## src/rtl/pattern_lock_ctrl_if.sv

```systemverilog
// Entry/status bundle between the pattern-lock sequencer and its host.
// The master side drives code bits and lock requests; the slave side reports lock state.
interface pattern_lock_ctrl_if #(
  parameter int MAX_FAIL = 3
) ();
  localparam int FW = $clog2(MAX_FAIL + 1);

  logic          in;
  logic          in_valid;
  logic          lock_req;
  logic          unlocked;
  logic          lockout;
  logic          busy;
  logic [FW-1:0] fail_cnt;
  logic          match_pulse;
  logic          fail_pulse;

  modport master (
    output in, in_valid, lock_req,
    input  unlocked, lockout, busy, fail_cnt, match_pulse, fail_pulse
  );

  modport slave (
    input  in, in_valid, lock_req,
    output unlocked, lockout, busy, fail_cnt, match_pulse, fail_pulse
  );
endinterface

```

## src/rtl/pattern_lock_ctrl.sv

```systemverilog
// Serial pattern-lock sequencer: code entry, failure counting, timed lockout; all outputs registered, 1-cycle decision latency.
// No backpressure: every in_valid is consumed or ignored. Optional auto-relock via PATTERN_LOCK_AUTO_RELOCK_EN.
module pattern_lock_ctrl #(
  parameter int                  CODE_LEN    = 3,
  parameter logic [CODE_LEN-1:0] CODE        = 3'b110,
  parameter int                  MAX_FAIL    = 3,
  parameter int                  LOCKOUT_CYC = 8,
  parameter int                  RELOCK_CYC  = 16
) (
  input  logic               clk,
  input  logic               rst,
  pattern_lock_ctrl_if.slave bus
);

  localparam int SW   = CODE_LEN - 1;
  localparam int BW   = $clog2(CODE_LEN + 1);
  localparam int FW   = $clog2(MAX_FAIL + 1);
  localparam int TMAX = (LOCKOUT_CYC > RELOCK_CYC) ? LOCKOUT_CYC : RELOCK_CYC;
  localparam int TW   = $clog2(TMAX + 1);

  typedef enum logic [1:0] {
    S_LOCKED   = 2'd0,
    S_ENTRY    = 2'd1,
    S_UNLOCKED = 2'd2,
    S_LOCKOUT  = 2'd3
  } state_t;

  state_t        r_state;
  logic [SW-1:0] r_shift;
  logic [BW-1:0] r_bitcnt;
  logic [TW-1:0] r_timer;
  logic [FW-1:0] r_fail_cnt;
  logic          r_unlocked;
  logic          r_lockout;
  logic          r_busy;
  logic          r_match_pulse;
  logic          r_fail_pulse;

  state_t        w_state_nxt;
  logic [SW-1:0] w_shift_nxt;
  logic [BW-1:0] w_bitcnt_nxt;
  logic [TW-1:0] w_timer_nxt;
  logic [FW-1:0] w_fail_nxt;
  logic [FW-1:0] w_fail_inc;
  logic          w_match;
  logic          w_fail;
  logic          w_unlocked_nxt;
  logic          w_lockout_nxt;
  logic          w_busy_nxt;
  logic [CODE_LEN-1:0] w_shift_in;

  // Only CODE_LEN-1 bits are stored; the final bit is compared straight off the input.
  assign w_shift_in = {r_shift, bus.in};
  assign w_fail_inc = (r_fail_cnt == FW'(MAX_FAIL)) ? r_fail_cnt : r_fail_cnt + 1'b1;

  always_ff @(posedge clk or negedge rst) begin
    if (!rst) begin
      r_state       <= S_LOCKED;
      r_shift       <= '0;
      r_bitcnt      <= '0;
      r_timer       <= '0;
      r_fail_cnt    <= '0;
      r_unlocked    <= 1'b0;
      r_lockout     <= 1'b0;
      r_busy        <= 1'b0;
      r_match_pulse <= 1'b0;
      r_fail_pulse  <= 1'b0;
    end else begin
      r_state       <= w_state_nxt;
      r_shift       <= w_shift_nxt;
      r_bitcnt      <= w_bitcnt_nxt;
      r_timer       <= w_timer_nxt;
      r_fail_cnt    <= w_fail_nxt;
      r_unlocked    <= w_unlocked_nxt;
      r_lockout     <= w_lockout_nxt;
      r_busy        <= w_busy_nxt;
      r_match_pulse <= w_match;
      r_fail_pulse  <= w_fail;
    end
  end

  always_comb begin
    w_state_nxt  = r_state;
    w_shift_nxt  = r_shift;
    w_bitcnt_nxt = r_bitcnt;
    w_timer_nxt  = r_timer;
    w_fail_nxt   = r_fail_cnt;
    w_match      = 1'b0;
    w_fail       = 1'b0;
    case (r_state)
      S_LOCKED: begin
        if (!bus.lock_req && bus.in_valid) begin
          w_state_nxt  = S_ENTRY;
          w_shift_nxt  = SW'(bus.in);
          w_bitcnt_nxt = BW'(1);
        end
      end
      S_ENTRY: begin
        if (bus.lock_req) begin
          w_state_nxt  = S_LOCKED;
          w_shift_nxt  = '0;
          w_bitcnt_nxt = '0;
        end else if (bus.in_valid) begin
          if (r_bitcnt == BW'(CODE_LEN - 1)) begin
            w_shift_nxt  = '0;
            w_bitcnt_nxt = '0;
            if (w_shift_in == CODE) begin
              w_state_nxt = S_UNLOCKED;
              w_fail_nxt  = '0;
              w_match     = 1'b1;
`ifdef PATTERN_LOCK_AUTO_RELOCK_EN
              w_timer_nxt = TW'(RELOCK_CYC);
`endif
            end else begin
              w_fail     = 1'b1;
              w_fail_nxt = w_fail_inc;
              if (w_fail_inc == FW'(MAX_FAIL)) begin
                w_state_nxt = S_LOCKOUT;
                w_timer_nxt = TW'(LOCKOUT_CYC);
              end else begin
                w_state_nxt = S_LOCKED;
              end
            end
          end else begin
            w_shift_nxt  = w_shift_in[SW-1:0];
            w_bitcnt_nxt = r_bitcnt + 1'b1;
          end
        end
      end
      S_UNLOCKED: begin
        if (bus.lock_req) begin
          w_state_nxt = S_LOCKED;
          w_timer_nxt = '0;
        end
`ifdef PATTERN_LOCK_AUTO_RELOCK_EN
        else if (r_timer <= TW'(1)) begin
          w_state_nxt = S_LOCKED;
          w_timer_nxt = '0;
        end else begin
          w_timer_nxt = r_timer - 1'b1;
        end
`endif
      end
      S_LOCKOUT: begin
        // Leave on the edge where the timer would hit zero, giving exactly LOCKOUT_CYC cycles.
        if (r_timer <= TW'(1)) begin
          w_state_nxt = S_LOCKED;
          w_timer_nxt = '0;
          w_fail_nxt  = '0;
        end else begin
          w_timer_nxt = r_timer - 1'b1;
        end
      end
      default: begin
        w_state_nxt  = S_LOCKED;
        w_shift_nxt  = '0;
        w_bitcnt_nxt = '0;
        w_timer_nxt  = '0;
      end
    endcase
  end

  always_comb begin
    w_unlocked_nxt = (w_state_nxt == S_UNLOCKED);
    w_lockout_nxt  = (w_state_nxt == S_LOCKOUT);
    w_busy_nxt     = (w_state_nxt == S_ENTRY);
  end

  assign bus.unlocked    = r_unlocked;
  assign bus.lockout     = r_lockout;
  assign bus.busy        = r_busy;
  assign bus.fail_cnt    = r_fail_cnt;
  assign bus.match_pulse = r_match_pulse;
  assign bus.fail_pulse  = r_fail_pulse;

endmodule

```

## src/flat_wrapper.sv

```systemverilog
// flat-port wrapper written by rule: the top's interface ports become plain ports
module pattern_lock_ctrl_flat 
#(
  parameter int                  CODE_LEN    = 3,
  parameter logic [CODE_LEN-1:0] CODE        = 3'b110,
  parameter int                  MAX_FAIL    = 3,
  parameter int                  LOCKOUT_CYC = 8,
  parameter int                  RELOCK_CYC  = 16
)
  (clk, rst, bus_in, bus_in_valid, bus_lock_req, bus_unlocked, bus_lockout, bus_busy, bus_fail_cnt, bus_match_pulse, bus_fail_pulse);
  pattern_lock_ctrl_if #(.MAX_FAIL(MAX_FAIL)) bus_i ();
  input  logic clk;
  input  logic rst;
  input wire logic [$bits(bus_i.in)-1:0] bus_in;
  input wire logic [$bits(bus_i.in_valid)-1:0] bus_in_valid;
  input wire logic [$bits(bus_i.lock_req)-1:0] bus_lock_req;
  output wire logic [$bits(bus_i.unlocked)-1:0] bus_unlocked;
  output wire logic [$bits(bus_i.lockout)-1:0] bus_lockout;
  output wire logic [$bits(bus_i.busy)-1:0] bus_busy;
  output wire logic [$bits(bus_i.fail_cnt)-1:0] bus_fail_cnt;
  output wire logic [$bits(bus_i.match_pulse)-1:0] bus_match_pulse;
  output wire logic [$bits(bus_i.fail_pulse)-1:0] bus_fail_pulse;
  assign bus_i.in = bus_in;
  assign bus_i.in_valid = bus_in_valid;
  assign bus_i.lock_req = bus_lock_req;
  assign bus_unlocked = bus_i.unlocked;
  assign bus_lockout = bus_i.lockout;
  assign bus_busy = bus_i.busy;
  assign bus_fail_cnt = bus_i.fail_cnt;
  assign bus_match_pulse = bus_i.match_pulse;
  assign bus_fail_pulse = bus_i.fail_pulse;
  pattern_lock_ctrl #(.CODE_LEN(CODE_LEN), .CODE(CODE), .MAX_FAIL(MAX_FAIL), .LOCKOUT_CYC(LOCKOUT_CYC), .RELOCK_CYC(RELOCK_CYC)) u_core (.clk(clk), .rst(rst), .bus(bus_i));
endmodule
```

## config.mk

```make
export PLATFORM = asap7
export DESIGN_NAME = pattern_lock_ctrl_flat
export DESIGN_NICKNAME = d
export VERILOG_FILES = /design/src/rtl/pattern_lock_ctrl_if.sv /design/src/rtl/pattern_lock_ctrl.sv /design/src/flat_wrapper.sv
export SDC_FILE = /design/constraint.sdc
export NUM_CORES = 1
export LEC_CHECK = 0
export ABC_AREA = 1
export BUFFER_PORTS_ARGS = -buffer_cell BUFx2_ASAP7_75t_R
export CORE_AREA = 1 1 6.1 7.5
export CORNER = WC
export CTS_CLUSTER_SIZE = 10
export DETAILED_ROUTE_END_ITERATION = 16
export DIE_AREA = 0 0 7.1 8.5
export MAX_ROUTING_LAYER = M5
export PLACE_DENSITY_LB_ADDON = 0.12
export SLEW_MARGIN = 20
export SYNTH_ARGS = -nofsm -noshare
export SYNTH_HDL_FRONTEND = slang
export SYNTH_SLANG_ARGS = --single-unit
export TNS_END_PERCENT = 100
```

## constraint.sdc

```tcl
# times in ps, capacitances in fF
create_clock -name clk -period 398 [get_ports clk]
set_clock_uncertainty 15 [all_clocks]
set_input_delay 79.6 -clock clk [delete_from_list [all_inputs] [get_ports clk]]
set_output_delay 79.6 -clock clk [all_outputs]
set_load 2 [all_outputs]
```

==> summary.txt, run 1 <==
Drt
  – Via density: 5.12
  – Max layer used: M5
  – Routed length on M3: 155 um
  – M4 WL: 17 um
  – M2 Routed Length: 89 um
  – DR WL/cell: 1.24 um
  – Via count: 1111
  – First-pass iteration count of the detailed router: 2
  – Initial DRC Count: 29
  – DRT Wirelength: 269 um
  – Post-DRT Antenna Nets: 0
  – Remaining DRCs: 0

Clock network
  – Cts hold-fix bufs: 0
  – Clock tree root driver cell: BUFx2
  – Clk sink count: 18
  – Clock Latency Late Sink: 66 ps
  – CTS buffer count: 3
  – H-tree depth: 1
  – CTS Buffer Depth: 2
  – Clock-pin transition on the worst setup and hold timing paths: 48 ps
  – PostCTS Resize Cnt: 0
  – Post-CTS setup buffer count: 0
  – CTS tree: done

Power and ir drop
  – Internal power: 0.0614 mW
  – Clk network pwr share: 0.239
  – Peak supply drop: 2890 uV
  – Cell Pwr Density: 5000 mW/mm^2
  – Switching Share: 0.416
  – Gate power share: 0.387
  – Net switching power: 0.0439 mW
  – Leak: 205 nW
  – Share of power burned in registers: 0.375

Placed design
  – Setup WS pre-CTS: 18.8 ps
  – Cells after DPL: 212
  – Area post-placement: 20.6 sq um
  – Port bufs: 11
  – Hpwl dp: 231 um
  – Placer Congestion: 0.551

Yosys
  – Register area share after synthesis: 0.382
  – Yosys Warn Count: 1
  – Area contributors post-synth: DFFASRHQNx1 (38%), OAI21x1 (11%), NAND2x1 (11%)
  – Distinct cell type count after synthesis: 21
  – Synth area leader: DFFASRHQNx1
  – Syn Inst Count: 137
  – Synthesized cell area: 17.8 sq um
  – Yosys reg bits: 18
  – Syn_area_per_cell: 0.130 sq um
  – Share of the synthesized area in the top cell type: 0.382

Setup path
  – Crit path cell chain: BUFx6f, NOR2x2, OAI21x1, INVx1, OAI21x1, NAND2x1
  – Crit path required time: 421 ps
  – Critical path capture point type: flop
  – CP Max Fanout: 9
  – R2R Path End: u_core.r_timer[2]$_DFFE_PN0P_
  – CP most frequent cell: OAI21x1
  – Flop2flop setup slack: 18 ps
  – Crit-path max cell delay: 101 ps
  – Worst EP arrival: 403 ps
  – Reg-to-Reg Start: u_core.r_state[0]$_DFF_PN0_
  – Startpoint Class: flop
  – Slowest CP cell: DFFASRHQNx1
  – Register-to-Register Path Depth: 6
  – Kind of critical path: flop to flop

STA
  – RSZ-0062 raised after global routing: false
  – Slew Viols, Final: 0
  – Hold Vio Cnt, Final: 0
  – Max-slew headroom: 0.620
  – Fmax: 2630 MHz
  – Worst-Margin Slew: 122 ps
  – Setup TNS: 0 ps
  – Final Cycle Share: 0.954
  – Fin worst setup slack: 18.4 ps
  – Fin crit period: 380 ps
  – Setup violators final: 0

Layout
  – Area Growth Syn to Fin: 18.2%
  – Sequential cell area: 6.82 sq um
  – Non-Filler Instances: 217
  – Area of the multi-input gates: 9.32 sq um
  – Share of layout cells above drive strength 1: 0.216
  – Antenna cells: 0
  – Post-route cell area: 21.1 sq um
  – Final #Nets: 177
  – Fill cells: 181

Global route
  – Number of global-route vias before repair: 1093
  – Largest net degree at the start of global routing: 19
  – Global route overflow: 0
  – First-pass GRT wire length: 465 um
  – GR Util All Layers: 0.0791

Worst hold path
  – Hold crit path type: input pin to async pin

Floorplanning
  – Starting Density: 0.572
  – Die Y: 8.50 um
  – Die span in x: 7.10 um
  – Top-Level Pins: 12
  – Die footprint: 60.4 sq um
  – CORE AREA: 31.2 sq um
  – Site row count: 23

Job
  – Max Cap Viol: 0

Outcome
  – Status: finished, final reports clean
## cell usage after synthesis, drive strengths merged
master and instances:
AOI21 10, NOR2 22, DFFASRHQN 18, OR2 2, INV 26, OR3 2
OAI21 17, AND3 1, BUF 2, AO21 3, AND2 3, NOR3 2
OA21 1, TIEHI 1, NAND2 25, NAND3 2
## critical path, delay by kind of cell, from the launching register on
family | cells | cell delay, ps
buffers and inverters | 2 | 103
flip-flops | 1 | 101
AO/OA/AOI/OAI | 2 | 74
AND/OR/NAND/NOR | 2 | 54
## routing by layer
metal	GRT usage	up-vias
M4	0.0160	8
M3	0.141	29
M7	-	-
M1	-	469
M6	-	0
M5	0.0210	0
M2	0.115	605
## power by group through the flow
stage / Clock, mW / Combinational, mW / Sequential (mW)
2_1_floorplan: 0 / 0.0344 / 0.0398
3_3_place_gp: 0 / 0.0407 / 0.0402
3_5_place_dp: 0 / 0.0410 / 0.0404
4_1_cts: 0.0257 / 0.0411 / 0.0395
5_1_grt: 0.0268 / 0.0432 / 0.0397
6_report: 0.0252 / 0.0408 / 0.0395
## cells in the final DEF (no fill, tap or decap), drive strengths merged, types with 2 or more instances in the layout
| cell | Yosys | routed |
|---|---|---|
| OR3 | 2 | 2 |
| AND2 | 3 | 3 |
| BUF | 2 | 19 |
| DFFASRHQN | 18 | 18 |
| INV | 26 | 26 |
| NAND3 | 2 | 2 |
| OAI21 | 17 | 17 |
| TIEHI | 1 | 18 |
| NAND2 | 25 | 25 |
| AOI21 | 10 | 10 |
| AO21 | 3 | 3 |
| NOR2 | 22 | 22 |
| OR2 | 2 | 2 |
| NOR3 | 2 | 2 |
## sequential cells by signal (all words and copies together), names as in the netlist
| signal | flops |
|---|---|
| u_core.r_state | 2 |
| u_core.bus.match_pulse | 1 |
| u_core.r_bitcnt | 2 |
| u_core.bus.unlocked | 1 |
| u_core.r_timer | 5 |
| u_core.bus.fail_cnt | 2 |
| u_core.r_shift | 2 |
| u_core.bus.fail_pulse | 1 |
| u_core.bus.lockout | 1 |
| u_core.bus.busy | 1 |
## how the worst max path moves through the flow
stage                                     start                       endpoint  slack (ps)  cells after the start
finish              u_core.r_state[0]$_DFF_PN0_  u_core.r_timer[2]$_DFFE_PN0P_          18                      6
global route        u_core.r_state[0]$_DFF_PN0_  u_core.r_timer[2]$_DFFE_PN0P_           6                      6
CTS                 u_core.r_state[1]$_DFF_PN0_  u_core.r_timer[2]$_DFFE_PN0P_          11                      5
detailed placement  u_core.r_state[1]$_DFF_PN0_  u_core.r_timer[2]$_DFFE_PN0P_          19                      5
global placement    u_core.r_state[1]$_DFF_PN0_  u_core.r_timer[2]$_DFFE_PN0P_          27                      5
floorplan           u_core.r_state[0]$_DFF_PN0_  u_core.r_timer[2]$_DFFE_PN0P_          43                      6
## area by class of cell
| cell class | instances | share of cell area |
|---|---|---|
| Multi-Input combinational cell | 90 | 0.442 |
| Timing Repair Buffer | 15 | 0.0560 |
| Sequential cell | 18 | 0.323 |
| Inverter | 26 | 0.0594 |
| Tie cell | 18 | 0.0373 |
| Clock buffer | 4 | 0.0187 |
| Tap cell | 46 | 0.0636 |
## cell families (layout without fill, tap and decap cells)
kind of cell           after synthesis  in the layout  share of synthesized area
other                                1             18                    0.00245
buffers and inverters               28             45                     0.0931
AND/OR/NAND/NOR                     59             59                      0.325
flip-flops                          18             18                      0.382
AO/OA/AOI/OAI                       31             31                      0.197
## through the flow
stage	hold slack, ps	total power, mW	util
6_report	5.16	0.105	0.676
5_1_grt	3.16	0.110	0.676
4_1_cts	4.48	0.106	0.674
3_5_place_dp	69.3	0.0814	0.661
3_3_place_gp	67.2	0.0809	0.661
2_1_floorplan	36.4	0.0742	-
(Power assumes the default switching activity.)
==> run 2, diff against run 1 <==
REMOVE_ABC_BUFFERS = 1   (was unset)
==> summary.txt, run 2 (synthesized netlist as in run 1, its figures left out) <==
Floorplanning
  – Starting Density: 0.572 (unchanged)
  – Die footprint: 60.4 sq um (unchanged)
  – Top-Level Pins: 12 (unchanged)
  – Site row count: 23 (unchanged)
  – CORE AREA: 31.2 sq um (unchanged)
  – Die span in x: 7.10 um (unchanged)
  – Die Y: 8.50 um (unchanged)

Clock network
  – Clock-pin transition on the worst setup and hold timing paths: 48 ps (about the same)
  – Clk sink count: 18 (unchanged)
  – CTS tree: done
  – H-tree depth: 1 (unchanged)
  – Clock tree root driver cell: BUFx2
  – Cts hold-fix bufs: 0 (unchanged)
  – Post-CTS setup buffer count: 0 (unchanged)
  – CTS buffer count: 3 (unchanged)
  – Clock Latency Late Sink: 66 ps (about the same)
  – CTS Buffer Depth: 2 (unchanged)
  – PostCTS Resize Cnt: 0 (unchanged)

Placed design
  – Port bufs: 11 (unchanged)
  – Cells after DPL: 212 (unchanged)
  – Placer Congestion: 0.541 (-1.7%)
  – Hpwl dp: 228 um (-0.95%)

Setup path
  – Worst EP arrival: 406 ps (+4 ps)
  – Startpoint Class: flop
  – Critical path capture point type: flop
  – CP Max Fanout: 5 (-4)
  – Crit path required time: 423 ps (+2 ps)
  – Kind of critical path: flop to flop

Global route
  – Largest net degree at the start of global routing: 19 (unchanged)
  – Global route overflow: 0 (unchanged)
  – First-pass GRT wire length: 463 um (-0.43%)
  – Number of global-route vias before repair: 1103 (+0.91%)
  – GR Util All Layers: 0.0789 (-0.000198)

Drt
  – Post-DRT Antenna Nets: 0 (unchanged)
  – Via density: 5.20 (+1.6%)
  – M2 Routed Length: 90 um (+1.1%)
  – Remaining DRCs: 0 (unchanged)
  – Initial DRC Count: 14 (-52%)
  – DRT Wirelength: 263 um (-2.2%)
  – M4 WL: 15 um (-12%)
  – Routed length on M3: 151 um (-2.6%)
  – Via count: 1124 (+1.2%)
  – DR WL/cell: 1.22 um (-1.8%)
  – First-pass iteration count of the detailed router: 3 (+1)
  – Max layer used: M5

STA
  – Min Hold Slack: 2.09 ps (-3.07 ps)
  – Slew Viols, Final: 0 (unchanged)
  – Setup violators final: 0 (unchanged)
  – Fin crit period: 381 ps (+1.67 ps)
  – Hold Vio Cnt, Final: 0 (unchanged)
  – RSZ-0062 raised after global routing: false
  – Fmax: 2620 MHz (-0.44%)
  – Final Cycle Share: 0.958 (+0.00419)
  – Max-slew headroom: 0.639 (+0.0196)
  – Setup TNS: 0 ps (unchanged)
  – Worst-Margin Slew: 115 ps (-6.26 ps)

Power and ir drop
  – Leak: 202 nW (-1.1%)
  – Peak supply drop: 2420 uV (-16%)
  – Design Power: 0.106 mW (about the same)
  – Cell Pwr Density: 5020 mW/mm^2 (+0.46%)

Job
  – Max Cap Viol: 0 (unchanged)

Layout
  – Antenna cells: 0 (unchanged)
  – Commonest non-fill, non-tap cells in the layout: NAND2x1 (22), INVx1 (20), NOR2x1 (19)
  – Final #Nets: 176 (-0.56%)
  – Most common cell after layout, fill and taps aside: NAND2x1
  – Area Growth Syn to Fin: 17.7%
  – Most flops, register: u_core.r_timer
  – Non-Filler Instances: 216 (-0.46%)
  – Share of layout cells above drive strength 1: 0.212 (-0.00461)
  – Largest register FFs: 5 (unchanged)

Worst hold path
  – Hold crit path type: input pin to async pin

Outcome
  – Status: finished, final reports clean
-- run 2: cell types whose count changed in the layout (fill, tap and decap cells not counted), sizes merged --
cell  before  now
BUF       19   18
-- run 2: per-layer routing --
| layer | GRT usage | vias up |
|---|---|---|
| M6 | - | 0 |
| M7 | - | - |
| M1 | - | 467 |
| M2 | 0.113 | 618 |
| M3 | 0.142 | 31 |
| M5 | 0.0202 | 0 |
| M4 | 0.0160 | 8 |
-- run 2: area by class of cell --
cell class | count | area [sq um]
Tie cell | 18 | 0.787
Sequential cell | 18 | 6.82
Fill cell | 164 | 10.2
Timing Repair Buffer | 14 | 1.09
Inverter | 26 | 1.25
Clock buffer | 4 | 0.394
Tap cell | 46 | 1.34
Multi-Input combinational cell | 90 | 9.32
-- run 2: metrics by stage --
stage	area (sq um)	setup slack [ps]	util
after floorplan	18.2	9.90	-
after detailed placement	20.6	19.8	0.661
after global routing	21.0	3.14	0.674
after global placement	20.6	26.5	0.661
final	21.0	16.7	0.674
after CTS	21.0	15.8	0.674
-- run 2: critical path: stages, from the launching register on --
cell,delay (ps)
DFFASRHQNx1,140
NOR2x2,43
OAI21x1,44
INVx1,61
AOI21x1,31
NOR2x1,20
-- run 2: final timing paths --
| check | slack, ps | to | depth (start not counted) | from |
|---|---|---|---|---|
| hold reg to reg | 66 | u_core.r_timer[4]$_DFFE_PN0P_ | 1 | u_core.r_timer[4]$_DFFE_PN0P_ |
| setup / recovery | 17 | u_core.r_timer[3]$_DFFE_PN0P_ | 5 | u_core.r_state[1]$_DFF_PN0_ |
| max in group asynchronous | 331 | u_core.r_state[0]$_DFF_PN0_ | 1 | rst |
| hold / removal | 2 | u_core.r_timer[1]$_DFFE_PN0P_ | 1 | rst |
| min in group clk | 46 | u_core.r_state[0]$_DFF_PN0_ | 4 | bus_in_valid |
| setup reg to reg | 17 | u_core.r_timer[3]$_DFFE_PN0P_ | 5 | u_core.r_state[1]$_DFF_PN0_ |
-- run 2: power breakdown --
| group | internal [mW] | total (mW) | switching [mW] |
|---|---|---|---|
| clock | 0.0127 | 0.0253 | 0.0127 |
| combinational | 0.0140 | 0.0410 | 0.0268 |
| sequential | 0.0347 | 0.0393 | 0.00454 |
==> run 3, diff against run 2 <==
MAX_ROUTING_LAYER = unset   (was M5)
==> summary.txt, run 3 (synthesized netlist as in run 1, its figures left out) <==
Floorplanning
  – Die Y: 8.50 um (unchanged)
  – CORE AREA: 31.2 sq um (unchanged)
  – Starting Density: 0.572 (unchanged)
  – Die span in x: 7.10 um (unchanged)
  – Top-Level Pins: 12 (unchanged)
  – Die footprint: 60.4 sq um (unchanged)
  – Site row count: 23 (unchanged)

Clock network
  – CTS Buffer Depth: 2 (unchanged)
  – Cts hold-fix bufs: 0 (unchanged)
  – H-tree depth: 1 (unchanged)
  – Clock-pin transition on the worst setup and hold timing paths: 49 ps (about the same)
  – CTS tree: done
  – Clock Latency Late Sink: 67 ps (about the same)
  – PostCTS Resize Cnt: 0 (unchanged)
  – Post-CTS setup buffer count: 0 (unchanged)
  – CTS buffer count: 3 (unchanged)
  – Clock tree root driver cell: BUFx2
  – Clk sink count: 18 (unchanged)

Layout
  – Area of the multi-input gates: 9.32 sq um (unchanged)
  – Final #Nets: 176 (unchanged)
  – Sequential cell area: 6.82 sq um (unchanged)
  – Most flops, register: u_core.r_timer
  – Fill cells: 178 (+8.5%)
  – Largest register FFs: 5 (unchanged)
  – Commonest non-fill, non-tap cells in the layout: NAND2x1 (22), INVx1 (20), NOR2x1 (19)
  – Most common cell after layout, fill and taps aside: NAND2x1
  – Non-Filler Instances: 216 (unchanged)
  – Share of layout cells above drive strength 1: 0.212 (unchanged)
  – Antenna cells: 0 (unchanged)
  – Area Growth Syn to Fin: 17.7% (unchanged)

Outcome
  – Status: finished, final reports clean

Placed design
  – Cells after DPL: 212 (unchanged)
  – Hpwl dp: 228 um (-0.35%)
  – Placer Congestion: 0.490 (-9.5%)
  – Port bufs: 11 (unchanged)

Setup path
  – Reg-to-Reg Start: u_core.r_state[1]$_DFF_PN0_
  – Critical path capture point type: flop
  – Worst path top cell family by delay: flip-flops
  – Worst EP arrival: 408 ps (+2 ps)
  – Register-to-Register Path Depth: 5 (unchanged)
  – Startpoint Class: flop
  – R2R Path End: u_core.r_timer[3]$_DFFE_PN0P_
  – Slowest CP cell: DFFASRHQNx1
  – Crit-path max cell delay: 139 ps (about the same)
  – Crit path cell chain: NOR2x2, OAI21x1, INVx1, AOI21x1, NOR2x1
  – CP bufs+invs: 1 (unchanged)
  – Crit path required time: 422 ps (about the same)
  – Kind of critical path: flop to flop
  – Flop2flop setup slack: 14 ps (-3 ps)
  – CP Max Fanout: 5 (unchanged)
  – CP startpoint: u_core.r_state[1]$_DFF_PN0_

Drt
  – Via density: 5.27 (+1.2%)
  – First-pass iteration count of the detailed router: 3 (unchanged)
  – Post-DRT Antenna Nets: 0 (unchanged)
  – Remaining DRCs: 0 (unchanged)
  – Via count: 1138 (+1.2%)
  – Initial DRC Count: 20 (+6)
  – DR WL/cell: 1.23 um (+0.76%)
  – DRT Wirelength: 265 um (+0.76%)

Job
  – Max Cap Viol: 0 (unchanged)

STA
  – Final Cycle Share: 0.965 (+0.00725)
  – RSZ-0062 raised after global routing: false
  – Slew Viols, Final: 0 (unchanged)
  – Hold Vio Cnt, Final: 0 (unchanged)
  – Fmax: 2600 MHz (-0.75%)
  – Max-slew headroom: 0.633 (-0.00625)
  – Setup TNS: 0 ps (unchanged)
  – Fin crit period: 384 ps (+2.88 ps)
  – Worst-Margin Slew: 117 ps (+2.00 ps)
  – Setup violators final: 0 (unchanged)

Global route
  – Global route overflow: 0 (unchanged)
  – GR Util All Layers: 0.0598 (-0.0191)
  – First-pass GRT wire length: 458 um (-1.1%)
  – Largest net degree at the start of global routing: 19 (unchanged)
  – Number of global-route vias before repair: 1117 (+1.3%)

Power and ir drop
  – Leak: 202 nW (unchanged)
  – Peak supply drop: 2310 uV (-4.5%)
  – Cell Pwr Density: 5020 mW/mm^2 (about the same)
  – Design Power: 0.105 mW (about the same)

Worst hold path
  – Hold crit path type: input pin to async pin
run 3: worst max path at each step:
stage / cells past startpoint / slack [ps] / endpoint
4_1_cts: 5 / 15 / u_core.r_timer[3]$_DFFE_PN0P_
3_5_place_dp: 5 / 18 / u_core.r_timer[2]$_DFFE_PN0P_
2_1_floorplan: 7 / 10 / u_core.r_shift[0]$_DFFE_PN0P_
6_report: 5 / 14 / u_core.r_timer[3]$_DFFE_PN0P_
3_3_place_gp: 5 / 27 / u_core.r_timer[2]$_DFFE_PN0P_
5_1_grt: 5 / 0.5 / u_core.r_timer[3]$_DFFE_PN0P_
run 3: through the flow:
| step | cell area (sq um) | setup WS [ps] | utilization | hold WS [ps] |
|---|---|---|---|---|
| 5_1_grt | 21.0 | 0.528 | 0.674 | 1.31 |
| 3_5_place_dp | 20.6 | 18.4 | 0.661 | 68.6 |
| 4_1_cts | 21.0 | 15.0 | 0.674 | 2.56 |
| 3_3_place_gp | 20.6 | 26.5 | 0.661 | 69.0 |
| 6_report | 21.0 | 13.8 | 0.674 | 2.15 |
| 2_1_floorplan | 18.2 | 9.90 | - | 36.4 |
run 3: layout make-up:
| class | count | area share |
|---|---|---|
| multi-input combinational | 90 | 0.443 |
| sequential | 18 | 0.325 |
| tap | 46 | 0.0638 |
| inverter | 26 | 0.0597 |
| timing repair buffer | 14 | 0.0520 |
| tie | 18 | 0.0375 |
| clock buffer | 4 | 0.0187 |
run 3: worst reg2reg max path: stages, from the launching register on:
cell and delay (ps):
DFFASRHQNx1 139, NOR2x2 44, OAI21x1 45, INVx1 61, AOI21x1 32, NOR2x1 20
run 3: where the power goes:
| group | switching, mW | internal (mW) | total (mW) |
|---|---|---|---|
| clock | 0.0126 | 0.0127 | 0.0252 |
| combinational | 0.0267 | 0.0140 | 0.0409 |
| sequential | 0.00463 | 0.0347 | 0.0394 |
run 3: routing by layer:
layer	GRT usage	wire [um]	vias to the layer above
M7	0	0	-
M6	0	0	0
M5	0.0202	7	0
M4	0.0188	20	8
M3	0.139	150	32
M2	0.109	86	631
M1	-	-	467
